--- src/rtl/mul_pkg.sv ---
// ---------------------------------------------------------------------------
// mul_pkg
// Shared definitions for the sequential shift-add multiplier:
//   - mul_state_e   : controller states (IDLE, CALC, FIX, DONE)
//   - iter_count()  : number of CALC cycles needed for a WIDTH/STEP pair
//   - step_is_legal(): true when STEP evenly divides WIDTH
// ---------------------------------------------------------------------------
package mul_pkg;

    typedef enum logic [1:0] {
        IDLE = 2'd0,
        CALC = 2'd1,
        FIX  = 2'd2,
        DONE = 2'd3
    } mul_state_e;

    // Each CALC cycle retires STEP multiplier bits.
    function automatic int iter_count(input int width, input int step);
        return width / step;
    endfunction

    // STEP must be a positive divisor of WIDTH so the last CALC cycle
    // consumes exactly the top multiplier bits.
    function automatic bit step_is_legal(input int width, input int step);
        return (step > 0) && (step <= width) && ((width % step) == 0);
    endfunction

endpackage

--- src/rtl/mul_step.sv ---
// ---------------------------------------------------------------------------
// mul_step
// Combinational partial-product adder for one CALC cycle. Adds the
// multiplicand magnitude, shifted to each selected bit position, into the
// running accumulator.
//
// Ports:
//   i_acc      [2*WIDTH-1:0]  current accumulator
//   i_mcand    [WIDTH-1:0]    multiplicand magnitude |a|
//   i_bits     [STEP-1:0]     multiplier bits retired this cycle (LSB first)
//   i_pos      [POS_W-1:0]    bit position of i_bits[0] within |b|
//   o_acc_next [2*WIDTH-1:0]  accumulator after this cycle's additions
// ---------------------------------------------------------------------------
module mul_step #(
    parameter int WIDTH = 32,
    parameter int STEP  = 1,
    parameter int POS_W = $clog2(2 * WIDTH)
) (
    input  logic [2*WIDTH-1:0] i_acc,
    input  logic [WIDTH-1:0]   i_mcand,
    input  logic [STEP-1:0]    i_bits,
    input  logic [POS_W-1:0]   i_pos,
    output logic [2*WIDTH-1:0] o_acc_next
);

    logic [2*WIDTH-1:0] w_mcand_ext;

    assign w_mcand_ext = {{WIDTH{1'b0}}, i_mcand};

    // Sum of the STEP shifted partial products. The accumulator is 2*WIDTH
    // bits wide, so no partial sum of unsigned magnitudes can overflow it.
    always_comb begin
        o_acc_next = i_acc;
        for (int j = 0; j < STEP; j++) begin
            if (i_bits[j]) begin
                o_acc_next = o_acc_next + (w_mcand_ext << (int'(i_pos) + j));
            end
        end
    end

endmodule

--- src/rtl/seq_multiplier.sv ---
// ---------------------------------------------------------------------------
// seq_multiplier
// Multi-cycle shift-add multiplier with valid/ready handshakes on both
// sides. Operands are converted to magnitudes on accept, multiplied
// unsigned over WIDTH/STEP cycles, then the sign is applied in one FIX
// cycle. One operation is in flight at a time.
//
// Ports:
//   clk        sole clock, rising edge
//   rst_n      asynchronous active-low reset
//   flush      synchronous abort back to IDLE, discards any result
//   in_valid   operands present on a/b/is_signed
//   in_ready   block can accept (IDLE only)
//   a, b       multiplicand / multiplier, WIDTH bits
//   is_signed  1: two's-complement operands and product, 0: unsigned
//   out_valid  y holds a completed product
//   out_ready  consumer accepts y
//   y          2*WIDTH-bit product
//   busy       high in CALC or FIX
// ---------------------------------------------------------------------------
module seq_multiplier
    import mul_pkg::*;
#(
    parameter int WIDTH = 32,
    parameter int STEP  = 1
) (
    input  logic               clk,
    input  logic               rst_n,
    input  logic               flush,
    input  logic               in_valid,
    output logic               in_ready,
    input  logic [WIDTH-1:0]   a,
    input  logic [WIDTH-1:0]   b,
    input  logic               is_signed,
    output logic               out_valid,
    input  logic               out_ready,
    output logic [2*WIDTH-1:0] y,
    output logic               busy
);

    localparam int ITER  = iter_count(WIDTH, STEP);
    localparam int CNT_W = $clog2(ITER + 1);
    localparam int POS_W = $clog2(2 * WIDTH);
    localparam logic [CNT_W-1:0] LAST_CNT = CNT_W'(ITER - 1);

    // Reject illegal STEP at elaboration time.
    if (!step_is_legal(WIDTH, STEP)) begin : g_bad_step
        $error("seq_multiplier: STEP must evenly divide WIDTH");
    end

    mul_state_e r_state;
    mul_state_e w_next_state;

    logic [WIDTH-1:0]   r_mcand;
    logic [WIDTH-1:0]   r_mplier;
    logic               r_neg;
    logic [2*WIDTH-1:0] r_acc;
    logic [CNT_W-1:0]   r_count;
    logic [2*WIDTH-1:0] r_y;

    logic [WIDTH-1:0]   w_abs_a;
    logic [WIDTH-1:0]   w_abs_b;
    logic [POS_W-1:0]   w_pos;
    logic [2*WIDTH-1:0] w_acc_next;

    // Negating the most-negative value yields the same bit pattern, which
    // read as unsigned is exactly its magnitude.
    assign w_abs_a = (is_signed && a[WIDTH-1]) ? (-a) : a;
    assign w_abs_b = (is_signed && b[WIDTH-1]) ? (-b) : b;

    assign w_pos = POS_W'(r_count) * POS_W'(STEP);

    mul_step #(
        .WIDTH (WIDTH),
        .STEP  (STEP),
        .POS_W (POS_W)
    ) u_step (
        .i_acc      (r_acc),
        .i_mcand    (r_mcand),
        .i_bits     (r_mplier[STEP-1:0]),
        .i_pos      (w_pos),
        .o_acc_next (w_acc_next)
    );

    assign in_ready  = (r_state == IDLE);
    assign out_valid = (r_state == DONE);
    assign busy      = (r_state == CALC) || (r_state == FIX);
    assign y         = r_y;

    // State register.
    always_ff @(posedge clk or negedge rst_n) begin
        if (!rst_n) begin
            r_state <= IDLE;
        end else begin
            r_state <= w_next_state;
        end
    end

    // Next-state logic. flush overrides every transition.
    always_comb begin
        w_next_state = r_state;
        case (r_state)
            IDLE: if (in_valid)            w_next_state = CALC;
            CALC: if (r_count == LAST_CNT) w_next_state = FIX;
            FIX:                           w_next_state = DONE;
            DONE: if (out_ready)           w_next_state = IDLE;
            default:                       w_next_state = IDLE;
        endcase
        if (flush) begin
            w_next_state = IDLE;
        end
    end

    // Datapath: operands and sign are captured only on the accept edge;
    // the multiplier register shifts right so its low STEP bits are always
    // the ones being retired this cycle.
    always_ff @(posedge clk or negedge rst_n) begin
        if (!rst_n) begin
            r_mcand  <= '0;
            r_mplier <= '0;
            r_neg    <= 1'b0;
            r_acc    <= '0;
            r_count  <= '0;
            r_y      <= '0;
        end else begin
            case (r_state)
                IDLE: begin
                    if (in_valid && !flush) begin
                        r_mcand  <= w_abs_a;
                        r_mplier <= w_abs_b;
                        r_neg    <= is_signed & (a[WIDTH-1] ^ b[WIDTH-1]);
                        r_acc    <= '0;
                        r_count  <= '0;
                    end
                end
                CALC: begin
                    if (!flush) begin
                        r_acc    <= w_acc_next;
                        r_mplier <= r_mplier >> STEP;
                        r_count  <= r_count + CNT_W'(1);
                    end
                end
                FIX: begin
                    if (!flush) begin
                        r_y <= r_neg ? (-r_acc) : r_acc;
                    end
                end
                DONE: begin
                    if (flush) begin
                        r_y <= '0;
                    end
                end
                default: begin
                    r_acc <= '0;
                end
            endcase
        end
    end

endmodule

--- config.mk ---
export PLATFORM = asap7
export DESIGN_NAME = seq_multiplier
export DESIGN_NICKNAME = d
export VERILOG_FILES = /design/src/rtl/mul_pkg.sv /design/src/rtl/mul_step.sv /design/src/rtl/seq_multiplier.sv
export SDC_FILE = /design/constraint.sdc
export NUM_CORES = 1
export LEC_CHECK = 0
export BUFFER_PORTS_ARGS = -buffer_cell BUFx2_ASAP7_75t_R
export CORE_UTILIZATION = 30
export CORNER = BC
export CTS_CLUSTER_DIAMETER = 25
export DETAILED_ROUTE_END_ITERATION = 7
export GPL_TIMING_DRIVEN = 0
export PLACE_DENSITY = 0.49
export SETUP_SLACK_MARGIN = 40.0
export SYNTH_ARGS = -nofsm -noshare
export SYNTH_HDL_FRONTEND = slang
export SYNTH_SLANG_ARGS = --single-unit
--- constraint.sdc ---
# times in ps, capacitances in fF
create_clock -name clk -period 980 [get_ports clk]
set_clock_uncertainty 15 [all_clocks]
set_input_delay 0 -clock clk [delete_from_list [all_inputs] [get_ports clk]]
set_output_delay 0 -clock clk [all_outputs]
set_load 1 [all_outputs]
* Yosys cells after proc, flatten, opt, wreduce, memory -nomap -nowiden
Cells that the tools add are included.
** Operators by class
- Multiplexer cells :: 21
- Eq/ne operators :: 12
- Shift-type cells :: 1
- Add/subtract/negate cells :: 5
- Reduce and logical (&&, ||, !) cells :: 13
- Bitwise logic cells :: 2
** Operators with widths (number)
- $mux 64 :: 6
- $pmux 64 s2 :: 2
- $mux 32 :: 4
- $add 64x64->64 :: 1
- $neg 32->32 :: 2
- $neg 64->64 :: 1
- $pmux 32 s2 :: 1
- $shl 32x6->64 :: 1
- $mux 6 :: 2
- $pmux 6 s2 :: 1
- $reduce_and 3->1 :: 3
- $mux 2 :: 4
- $ne 2x2->1 const B :: 4
- $pmux 2 s4 :: 1
- $add 6x1->6 const B :: 1
- $eq 6x5->1 const B :: 1
- $ne 3x2->1 const B :: 2
- $eq 2x2->1 const B :: 2
- $reduce_and 4->1 :: 1
- $reduce_bool 2->1 :: 2
- $logic_and 1x1->1 :: 3
- $ne 3x3->1 const B :: 1
- $eq 2x1->1 const B :: 1
- $logic_not 2->1 :: 1
- 6 further kinds :: 6
** Storage, ports and cells
- Register bits after elaboration :: 201
- Word-level logic and storage cells :: 61
- Output and inout port bits :: 67

* Depth between registers and ports, before layout
Gate-level depths: netlist (run 1).
- Word-level depth :: 5
- Mapped depth :: 17
- Gate-level depth less buffers :: 14

* Hierarchy
Synthesis (run 1) repeated with hierarchy kept, for this count alone.
** Unflattened totals
- Cells, all modules :: 2891
- Area total of the unflattened synthesis :: 352.894 um2
** By module, submodules not included
- mul_step :: cells each 1679, times used 1, area each 177.730 um2, seq. area each 0.000 um2
- seq_multiplier :: cells each 1212, times used 1, area each 175.164 um2, seq. area each 76.195 um2

* Worst setup path after synthesis (run 1)
Ideal clock, no wire load.
- Path type :: register to register
- From :: reg r_count[1]
- To :: reg r_acc[63]
- Arrival :: 421.5 ps
- Library setup time :: 14.7 ps
- Buffers on the path :: 2
- Path slack :: 528.7 ps
- Stages on the path, launching flop included :: 16
- Clock period less this slack :: 451.3 ps
- Data required time :: 950.3 ps
- Cells stage by stage :: DFFASRHQNx1 BUFx2 BUFx2 OA21x2 OA222x2 OA31x2 AOI221x1 XOR2x2 OA21x2 AND3x1 AND4x1 AND5x1 AOI211x1 NAND3x1 AO31x2 OA31x2
** On the way
- Word-level cells in the longest chain between the ends :: 5
** Ends and longest elaborated chain
- start: declaration :: line seq_multiplier.sv:58 : logic [CNT_W-1:0] r_count;
- start signal: assignment :: line seq_multiplier.sv:140 : r_count <= r_count + CNT_W'(1);
- $shl 32x6->64 :: line mul_step.sv:36 : o_acc_next = o_acc_next + (w_mcand_ext << (int'(i_pos) + j));
- $add 64x64->64 :: line mul_step.sv:36
- $mux 64 :: line mul_step.sv:35 : if (i_bits[j]) begin
- $mux 64 :: line seq_multiplier.sv:137 : if (!flush) begin
- $pmux 64 s2 :: line seq_multiplier.sv:126 : case (r_state)
- end signal: assignment :: line seq_multiplier.sv:138 : r_acc <= w_acc_next;
- end: declaration :: line seq_multiplier.sv:57 : logic [2*WIDTH-1:0] r_acc;
Every way passes these cells. The select of a mux whose other input is x is not followed.
A chain may end at the register's enable or synchronous reset.

* Final worst setup path (run 1)
- From :: reg r_count[0]
- To :: reg r_acc[53]
Same word-level chain as after synthesis.

==> key figures, run 1 <==
Setup path
  • Crit end category: flip-flop
  • Worst-path cell chain: BUFx2 > INVx1 > BUFx2 > BUFx2 > OR3x1 > AO33x2 > AO21x1 > AOI21x1 > AND5x1 > AND3x1 > NAND2x1 > AO21x1 > AO21x1 > NAND3x1 > AND4x1 > AO211x2
  • Critical Path Start: r_count[0]
  • Critical path peak fanout: 10
  • Arrival time at the worst endpoint: 577 ps
  • Reg2reg start: r_count[0]
  • CP bufs+invs: 4
  • Slowest CP cell: OR3x1
  • WS Path Type: reg2reg
  • Cell family with most CP delay: compound AO/OA/AOI/OAI gates
  • Worst Reg-to-Reg Cells: 16
  • Crit path depth: 16
  • Crit-path max cell delay: 45 ps
  • Worst EP required: 1016 ps
  • Worst setup SP type: flip-flop

Drt
  • Pre-Repair DR Iteration Count: 5
  • Final ANT Viol Nets: 0
  • Total wire length: 12,000 um
  • Vias per cell: 8.25
  • 1st-iter DRT viols: 671
  • DRC: 0
  • Via count: 30,700
  • Routed WL per cell: 3.23 um

Placed design
  • RD Place Congestion: 0.674
  • DP Worst Slack: 449 ps
  • Port bufs: 136
  • Hpwl dp: 9550 um

Floorplanning
  • Std-Cell Rows: 123
  • Vert. Die Dim: 35.4 um
  • I/O pins: 137
  • Die width: 35.4 um
  • Core ar.: 1110 um^2
  • Initial cell density of the core: 0.302
  • Full die area: 1250 um^2

Synth
  • Yosys warning total: 1
  • Syn Area/Cell: 0.125 um^2
  • Cell area after synthesis: 335 um^2
  • Largest family of logic cells by synthesized area: compound AO/OA/AOI/OAI gates
  • Sequential area share after synthesis: 0.227
  • Post-synthesis simple-gate area fraction: 0.251
  • Post-synth cell types: 43
  • Synth Instances: 2,682
  • Adder-cell share of the synthesized area: 0.0110
  • Xor/xnor share of the synthesized area: 0.100
  • Post-synthesis compound-gate area fraction: 0.346
  • Yosys reg bits: 201

GRT
  • Vias in the first global route: 26,000
  • Largest net degree at the start of global routing: 72
  • Total GRT Usage: 0.110
  • Grt ovf: 0
  • First-pass GRT wire length: 16,900 um

Timing
  • Period Utilization, post-route: 0.551
  • Fmax: 1.85 GHz
  • RSZ-0062 raised after global routing: false
  • Slew Limit Fails: 0
  • Worst setup margin: 440 ps
  • Minimum clock period: 540 ps
  • Slew headroom: 0.556
  • Endpoints failing setup: 0
  • Final Hold Vio Count: 0
  • Worst-Margin Slew: 142 ps
  • Setup TNS Final: 0 ps

Clock tree
  • H-tree depth: 1
  • Clock Latency Late Sink: 69 ps
  • CTS root buf: BUFx8
  • Clock Pin Slew Worst Setup and Hold Paths: 14 ps
  • Clock buffer depth: 3
  • CTS sink cnt: 201
  • CTS tree: done
  • Setup Fix Bufs, Post-CTS: 0
  • TritonCTS Buffers: 14

Min path
  • Hold Path Depth: 7
  • HP Start: b[8]
  • Hold WC Path Type: in2reg

Cells and area
  • Diodes inserted: 0
  • Layout fillers: 5,736
  • Layout area overhead: 18.2%
  • Nets@finish: 3,471
  • Commonest non-fill, non-tap cell in the layout: BUFx2
  • Most frequent cells in the layout: BUFx2 (667), AO21x1 (236), AND3x1 (213), INVx1 (208)
  • Finished Core Util: 0.357
  • Share of cells above drive strength 1: 0.442

Pwr
  • Total power: 2.87 mW
  • Power per Cell Area: 7260 nW/um^2
  • P_leak: 246 nW
  • Maximum VDD drop: 1960 uV

Outcome
  • Status: finished, final reports clean

Run
  • Max Cap Viol: 0
[cell families after synthesis]
| family | count (synthesis) |
|---|---|
| compound gates | 957 |
| simple gates | 904 |
| buf+inv | 382 |
| xor+xnor | 209 |
| flops | 201 |
| fa+ha+maj | 28 |
| other cells | 1 |
[worst register-to-register path, delay by kind of cell, from the launching register on]
family	cells	stage delay, ps
buffers and inverters	4	111
AO/OA/AOI/OAI	6	186
AND/OR/NAND/NOR	6	172
flip-flops	1	39
[synthesized netlist by cell type]
| library cell | number | area, um^2 |
|---|---|---|
| AND2x2 | 158 | 13.8 |
| AND3x1 | 213 | 18.6 |
| AND4x1 | 60 | 6.12 |
| AND4x2 | 1 | 0.117 |
| AND5x1 | 23 | 2.68 |
| AO211x2 | 8 | 1.87 |
| AO21x1 | 236 | 20.6 |
| AO221x1 | 32 | 4.67 |
| AO222x2 | 3 | 0.525 |
| AO22x1 | 58 | 7.61 |
| AO31x2 | 35 | 8.16 |
| AO32x1 | 24 | 2.80 |
| AO33x2 | 7 | 1.02 |
| AOI211x1 | 15 | 2.62 |
| AOI21x1 | 45 | 5.25 |
| AOI221x1 | 7 | 1.43 |
| AOI22x1 | 20 | 2.92 |
| BUFx2 | 169 | 12.3 |
| BUFx3 | 4 | 0.350 |
| BUFx4 | 1 | 0.102 |
| DFFASRHQNx1 | 201 | 76.2 |
| INVx1 | 208 | 9.10 |
| MAJx2 | 28 | 3.67 |
| NAND2x1 | 147 | 12.9 |
| NAND3x1 | 18 | 2.89 |
| NOR2x1 | 49 | 4.29 |
| NOR3x1 | 15 | 2.41 |
| OA211x2 | 115 | 13.4 |
| OA21x2 | 174 | 17.8 |
| OA222x2 | 1 | 0.175 |
| OA22x2 | 7 | 1.02 |
| OA31x2 | 20 | 4.37 |
| OA33x2 | 4 | 0.583 |
| OAI21x1 | 79 | 9.21 |
| OAI22x1 | 67 | 9.77 |
| OR2x2 | 37 | 3.24 |
| OR3x1 | 133 | 11.6 |
| OR4x1 | 39 | 3.98 |
| OR5x1 | 11 | 1.28 |
| TIEHIx1 | 1 | 0.0437 |
| XNOR2x1 | 1 | 0.175 |
| XNOR2x2 | 163 | 26.1 |
| XOR2x2 | 45 | 7.22 |
[final cells by class]
type,instances,area [um^2],area share
timing repair buffer,503,37.6,0.0948
tie,201,8.79,0.0222
buffer,174,12.8,0.0322
clock buffer,18,5.02,0.0127
sequential,201,76.2,0.192
clock inverter,5,0.656,0.00166
multi-input combinational,2098,237,0.598
inverter,208,9.10,0.0230
tap,308,8.98,0.0227
[worst paths after layout]
kind	to	slack, ps
worst max-delay path	r_acc[53]	440
worst min-delay path	r_mplier[8]	8
worst max register to register	r_acc[53]	440
worst min register to register	y[1]	23
max in group asynchronous	y[53]	809
min in group asynchronous	r_acc[13]	12
[per-layer routing]
layer	up-vias	wire [um]	track usage
M5	0	236	0.0143
M6	0	0	0
M3	1831	5610	0.218
M2	17600	5040	0.274
M7	-	0	0
M1	11100	-	-
M4	167	1130	0.0283
[what timing repair did]
action	in CTS	in global routing
endpoints found under the setup margin	0	0
hold buffers	364	0
hold endpoints to repair	278	0
[sequential cells by signal, summed over array words and instances (netlist names)]
name	count
r_mplier	32
r_mcand	32
r_state	2
r_neg	1
r_acc	64
y	64
r_count	6
[through the flow]
step / hold WS [ps] / instance area, um^2 / cells
floorplan: -31.9 / 344 / 2882
global placement: 5.16 / 363 / 3326
detailed placement: 3.02 / 364 / 3329
CTS: 0.418 / 396 / 3716
global route: 3.79 / 396 / 3716
finish: 8.08 / 396 / 3716
[report_power, final]
| group | switching, mW | leakage [nW] | total [mW] | internal (mW) |
|---|---|---|---|---|
| combinational | 1.15 | 217 | 2.16 | 1.02 |
| clock | 0.125 | 5.32 | 0.272 | 0.147 |
| sequential | 0.0783 | 23.1 | 0.438 | 0.360 |
| total | 1.35 | 246 | 2.87 | 1.53 |
No activity file was read; power rests on OpenSTA's default activity.
==> run 2, diff against run 1 <==
PLACE_DENSITY = 0.51   (was 0.49)
clock period = 450 ps   (was 980 ps; I/O delays follow)
==> key figures, run 2 (same netlist as run 1, synthesis figures left out) <==
Timing
  • Endpoints failing setup: 25 (+25)
  • Slew Limit Fails: 0 (unchanged)
  • Final Hold Vio Count: 0 (unchanged)
  • Fmax: 2.13 GHz (+15%)
  • Worst-Margin Slew: 156 ps (+14.0 ps)
  • Period Utilization, post-route: 1.04 (+0.492)
  • Worst setup margin: -19.6 ps (-459 ps)
  • Slew headroom: 0.513 (-0.0437)
  • Minimum clock period: 470 ps (-70.7 ps)
  • RSZ-0062 raised after global routing: true

Drt
  • 1st-iter DRT viols: 751 (+12%)
  • Total wire length: 12,000 um (-0.15%)
  • Routed WL per cell: 3.07 um (-4.9%)
  • DRC: 0 (unchanged)
  • Via count: 31,500 (+2.8%)
  • DR top layer: M6
  • M3 wire len: 5570 um (-0.77%)
  • Post-route M2 wirelength: 4800 um (-4.8%)
  • Vias per cell: 8.08 (-2.1%)
  • Final ANT Viol Nets: 0 (unchanged)
  • Pre-Repair DR Iteration Count: 4 (-1)
  • WL M4: 1330 um (+18%)

Min path
  • Hold Path Depth: 7 (unchanged)
  • HP Start: b[8]
  • Hold WC Path Type: in2reg
  • Hold Path End: r_mplier[8]

Cells and area
  • Layout area overhead: 25.1%
  • Multi-input gate area: 240 um^2 (+1.4%)
  • Nets@finish: 3,656 (+5.3%)
  • Commonest non-fill, non-tap cell in the layout: BUFx2
  • Register Area: 76.2 um^2 (unchanged)
  • Layout fillers: 5,856 (+2.1%)
  • Finished Core Util: 0.378 (+0.0209)
  • Diodes inserted: 0 (unchanged)
  • Most frequent cells in the layout: BUFx2 (623), AO21x1 (218), INVx1 (205), DFFASRHQNx1 (201), TIEHIx1 (201)
  • Share of cells above drive strength 1: 0.502 (+0.0598)

Setup path
  • WS Path Type: reg2reg
  • Slowest CP cell: DFFASRHQNx1
  • Arrival time at the worst endpoint: 506 ps (-71 ps)
  • Crit end category: flip-flop
  • Reg-to-Reg End: r_acc[62]
  • Crit-path max cell delay: 43 ps (-2 ps)
  • Worst-path cell chain: BUFx6f > BUFx12f > BUFx3 > OA211x2 > OR3x2 > AO32x1 > AOI221x1 > BUFx3 > NOR2x1 > MAJx2 > AO31x2 > AO21x1 > OR5x1 > AND2x4 > AO21x1 > XOR2x2 > AO22x2
  • Worst reg2reg setup slack: -20 ps (-459 ps)
  • Worst setup SP type: flip-flop
  • Reg2reg start: r_count[1]
  • Worst Reg-to-Reg Cells: 17 (+1)
  • Worst EP required: 486 ps (-530 ps)
  • Critical path peak fanout: 10 (unchanged)

Floorplanning
  • I/O pins: 137 (unchanged)
  • Std-Cell Rows: 123 (unchanged)
  • Core ar.: 1110 um^2 (unchanged)
  • Vert. Die Dim: 35.4 um (unchanged)
  • Initial cell density of the core: 0.302 (unchanged)
  • Die width: 35.4 um (unchanged)
  • Full die area: 1250 um^2 (unchanged)

GRT
  • Total GRT Usage: 0.109 (-0.000619)
  • Vias in the first global route: 26,500 (+1.9%)
  • Grt ovf: 0 (unchanged)
  • First-pass GRT wire length: 16,900 um (about the same)
  • Largest net degree at the start of global routing: 68 (-5.6%)

Run
  • Max Cap Viol: 0 (unchanged)

Placed design
  • Hpwl dp: 9420 um (-1.4%)
  • RD Place Congestion: 0.688 (+2.0%)
  • Port bufs: 136 (unchanged)
  • DP Worst Slack: -56.0 ps (-505 ps)

Clock tree
  • TritonCTS Buffers: 14 (unchanged)
  • CTS root buf: BUFx8
  • H-tree depth: 1 (unchanged)
  • Clock Pin Slew Worst Setup and Hold Paths: 14 ps (about the same)
  • CTS tree: done
  • CTS sink cnt: 201 (unchanged)
  • Clock Latency Late Sink: 69 ps (about the same)
  • Clock buffer depth: 3 (unchanged)

Outcome
  • Failing checks: negative setup slack
  • Status: finished with violations

Pwr
  • P_leak: 274 nW (+11%)
  • Power per Cell Area: 16,400 nW/um^2 (+130%)
  • Maximum VDD drop: 5080 uV (+160%)
-- run 2: how the worst max path moves through the flow --
stage / from / to
2_1_floorplan: r_count[1] / r_acc[63]
3_3_place_gp: r_count[1] / r_acc[63]
3_5_place_dp: r_count[1] / r_acc[63]
4_1_cts: r_count[1] / r_acc[62]
5_1_grt: r_count[2] / r_acc[53]
6_report: r_count[1] / r_acc[62]
-- run 2: timing repair --
action,CTS,global route
gates cloned,4,1
hold endpoints to repair,240,0
pin swaps,108,97
hold buffers,363,0
endpoints found under the setup margin,50,53
setup buffers,106,75
resized for setup,151,44
-- run 2: power by group --
| part | leakage, nW | internal [mW] | total [mW] | switching [mW] |
|---|---|---|---|---|
| combinational | 245 | 2.72 | 5.35 | 2.63 |
| sequential | 23.1 | 0.784 | 0.951 | 0.167 |
| clock | 5.28 | 0.309 | 0.583 | 0.274 |
-- run 2: layer usage --
layer | global-route usage | vias up
M1 | - | 11500
M2 | 0.270 | 17800
M3 | 0.213 | 2059
M4 | 0.0305 | 181
M5 | 0.0190 | 2
M6 | 0 | 0
M7 | 0 | -
-- run 2: per-stage QoR --
stage               hold WS [ps]  total power [mW]  TNS [ps]  std cells  instance area (um^2)
floorplan                  -31.9              4.83         0       2882                   345
global placement            5.57              5.54      -941       3326                   364
detailed placement         -11.1              5.53      -890       3329                   365
CTS                        0.210              6.60      -206       3826                   411
global route                6.07              7.07      -388       3902                   419
finish                      7.58              6.89      -190       3902                   419
-- run 2: cell type report --
cell class                 count  area share
tap                          308      0.0214
multi-input combinational   2098       0.574
inverter                     208      0.0218
clock inverter                 7     0.00250
sequential                   201       0.182
clock buffer                  17      0.0114
tie                          201      0.0210
timing repair buffer         688       0.130
buffer                       174      0.0362
-- run 2: critical path, delay by kind of cell (launching register included) --
| family | cells | cell delay (ps) |
|---|---|---|
| xor gates and xnor gates | 1 | 23 |
| adders and majority gates | 1 | 25 |
| DFF | 1 | 43 |
| AOI/OAI and AO/OA | 7 | 151 |
| buffers and inverters | 4 | 77 |
| and+or+nand+nor | 4 | 107 |
==> run 3, diff against run 2 <==
HOLD_SLACK_MARGIN = 8.0   (was default)
==> key figures, run 3 (same netlist as run 1, synthesis figures left out) <==
Floorplanning
  • Die width: 35.4 um (unchanged)
  • Core ar.: 1110 um^2 (unchanged)
  • I/O pins: 137 (unchanged)
  • Std-Cell Rows: 123 (unchanged)
  • Vert. Die Dim: 35.4 um (unchanged)
  • Initial cell density of the core: 0.302 (unchanged)
  • Full die area: 1250 um^2 (unchanged)

Timing
  • Hold slack: 14.0 ps (+6.45 ps)
  • Minimum clock period: 471 ps (+1.39 ps)
  • Period Utilization, post-route: 1.05 (+0.00309)
  • Fmax: 2.12 GHz (-0.30%)
  • RSZ-0062 raised after global routing: true
  • Worst-Margin Slew: 168 ps (+11.7 ps)
  • Final Hold Vio Count: 0 (unchanged)
  • Endpoints failing setup: 25 (unchanged)
  • Setup TNS Final: -215 ps (-24.9 ps)
  • Worst setup margin: -21.0 ps (-1.39 ps)
  • Slew Limit Fails: 0 (unchanged)
  • Slew headroom: 0.476 (-0.0365)

Clock tree
  • TritonCTS Buffers: 14 (unchanged)
  • Clock buffer depth: 3 (unchanged)
  • CTS tree: done
  • CTS sink cnt: 201 (unchanged)
  • Clock Latency Late Sink: 69 ps (about the same)
  • CTS root buf: BUFx8
  • H-tree depth: 1 (unchanged)
  • Clock Pin Slew Worst Setup and Hold Paths: 14 ps (about the same)

Cells and area
  • Diodes inserted: 0 (unchanged)
  • Layout area overhead: 26.7%
  • Nets@finish: 3,728 (+2.0%)
  • Commonest non-fill, non-tap cell in the layout: BUFx2
  • Most frequent cells in the layout: BUFx2 (688), AO21x1 (218), INVx1 (205), DFFASRHQNx1 (201), TIEHIx1 (201)
  • Share of cells above drive strength 1: 0.512 (+0.0101)
  • Layout fillers: 5,831 (-0.43%)

GRT
  • Grt ovf: 0 (unchanged)
  • First-pass GRT wire length: 17,000 um (+0.87%)
  • Vias in the first global route: 26,900 (+1.3%)
  • Largest net degree at the start of global routing: 68 (unchanged)
  • Total GRT Usage: 0.110 (+0.000919)

Drt
  • Vias per cell: 8.05 (-0.32%)
  • WL M4: 1310 um (-1.2%)
  • Total wire length: 12,100 um (+1.2%)
  • DR top layer: M7
  • Final ANT Viol Nets: 0 (unchanged)
  • Post-route M2 wirelength: 4860 um (+1.3%)
  • Pre-Repair DR Iteration Count: 4 (unchanged)
  • Via count: 32,000 (+1.5%)
  • Routed WL per cell: 3.06 um (-0.63%)
  • M3 wire len: 5660 um (+1.7%)
  • DRC: 0 (unchanged)
  • 1st-iter DRT viols: 692 (-7.9%)

Setup path
  • Worst EP required: 486 ps (about the same)
  • Crit-path max cell delay: 43 ps (about the same)
  • Worst setup SP type: flip-flop
  • Crit end category: flip-flop
  • Arrival time at the worst endpoint: 507 ps (about the same)
  • Slowest CP cell: DFFASRHQNx1
  • Critical path peak fanout: 10 (unchanged)
  • Worst-path cell chain: BUFx6f > BUFx12f > BUFx3 > OA211x2 > OR3x2 > AO32x1 > AOI221x1 > BUFx3 > NOR2x1 > MAJx2 > AO31x2 > AO21x1 > OR5x1 > AND2x4 > AO21x1 > XOR2x2 > AO22x2
  • Cell family with most CP delay: compound AO/OA/AOI/OAI gates
  • CP bufs+invs: 4 (unchanged)
  • WS Path Type: reg2reg

Pwr
  • Total power: 6.92 mW (+0.44%)
  • P_leak: 278 nW (+1.5%)
  • Maximum VDD drop: 5080 uV (about the same)
  • Power per Cell Area: 16,300 nW/um^2 (-0.83%)

Placed design
  • Port bufs: 136 (unchanged)
  • DP Worst Slack: -56.0 ps (unchanged)
  • RD Place Congestion: 0.688 (unchanged)
  • Hpwl dp: 9420 um (unchanged)

Run
  • Max Cap Viol: 0 (unchanged)

Outcome
  • Status: finished with violations
  • Failing checks: negative setup slack

Min path
  • Hold WC Path Type: in2reg
==> run 3: what timing repair did <==
| action | in CTS | in global routing |
|---|---|---|
| pin swaps | 108 | 100 |
| resized for setup | 151 | 45 |
| endpoints found under the hold margin | 272 | 0 |
| cloned | 4 | 1 |
| hold buffers | 428 | 0 |
| setup buffers | 106 | 82 |
| endpoints found under the setup margin | 50 | 54 |
==> run 3: where the power goes <==
part           switching, mW  internal, mW
clock network          0.274         0.309
registers              0.167         0.784
logic                   2.65          2.74
total                   3.09          3.83
==> run 3: layout make-up <==
cell class,instances,area [um^2],share of cell area
Sequential cell,201,76.2,0.179
Inverter,208,9.16,0.0216
Tie cell,201,8.79,0.0207
Multi-Input combinational cell,2098,240,0.566
Clock inverter,7,1.05,0.00247
Buffer,174,15.2,0.0357
Tap cell,308,8.98,0.0212
Timing Repair Buffer,760,60.0,0.141
Clock buffer,17,4.78,0.0113
==> run 3: final timing paths <==
check | start | end | slack [ps] | depth (start not counted)
max | r_count[1] | r_acc[62] | -21 | 17
min | b[0] | r_mplier[0] | 14 | 9
max reg2reg | r_count[1] | r_acc[62] | -21 | 17
min reg2reg | y[38] | y[38] | 24 | 1
max in group asynchronous | rst_n | y[45] | 286 | 10
min in group asynchronous | rst_n | r_mcand[2] | 16 | 9
==> run 3: metal layers <==
metal	vias up	global-route usage
M3	2060	0.216
M6	2	0
M4	174	0.0305
M1	11600	-
M5	4	0.0193
M2	18200	0.271
M7	-	0
==> run 3: worst reg2reg max path, stage delays in order (launching register included) <==
cell         delay, ps
DFFASRHQNx1         43
BUFx6f              18
BUFx12f             16
BUFx3               20
OA211x2             28
OR3x2               31
AO32x1              30
AOI221x1            26
BUFx3               26
NOR2x1              12
MAJx2               26
AO31x2              19
AO21x1              21
OR5x1               40
AND2x4              26
AO21x1              18
XOR2x2              24
AO22x2              16
==> run 3: stage by stage <==
stage               instance area, um^2  cells  utilization
finish                              425   3974        0.383
global route                        425   3974        0.383
CTS                                 416   3891        0.375
detailed placement                  365   3329        0.329
global placement                    364   3326        0.328
floorplan                           345   2882            -
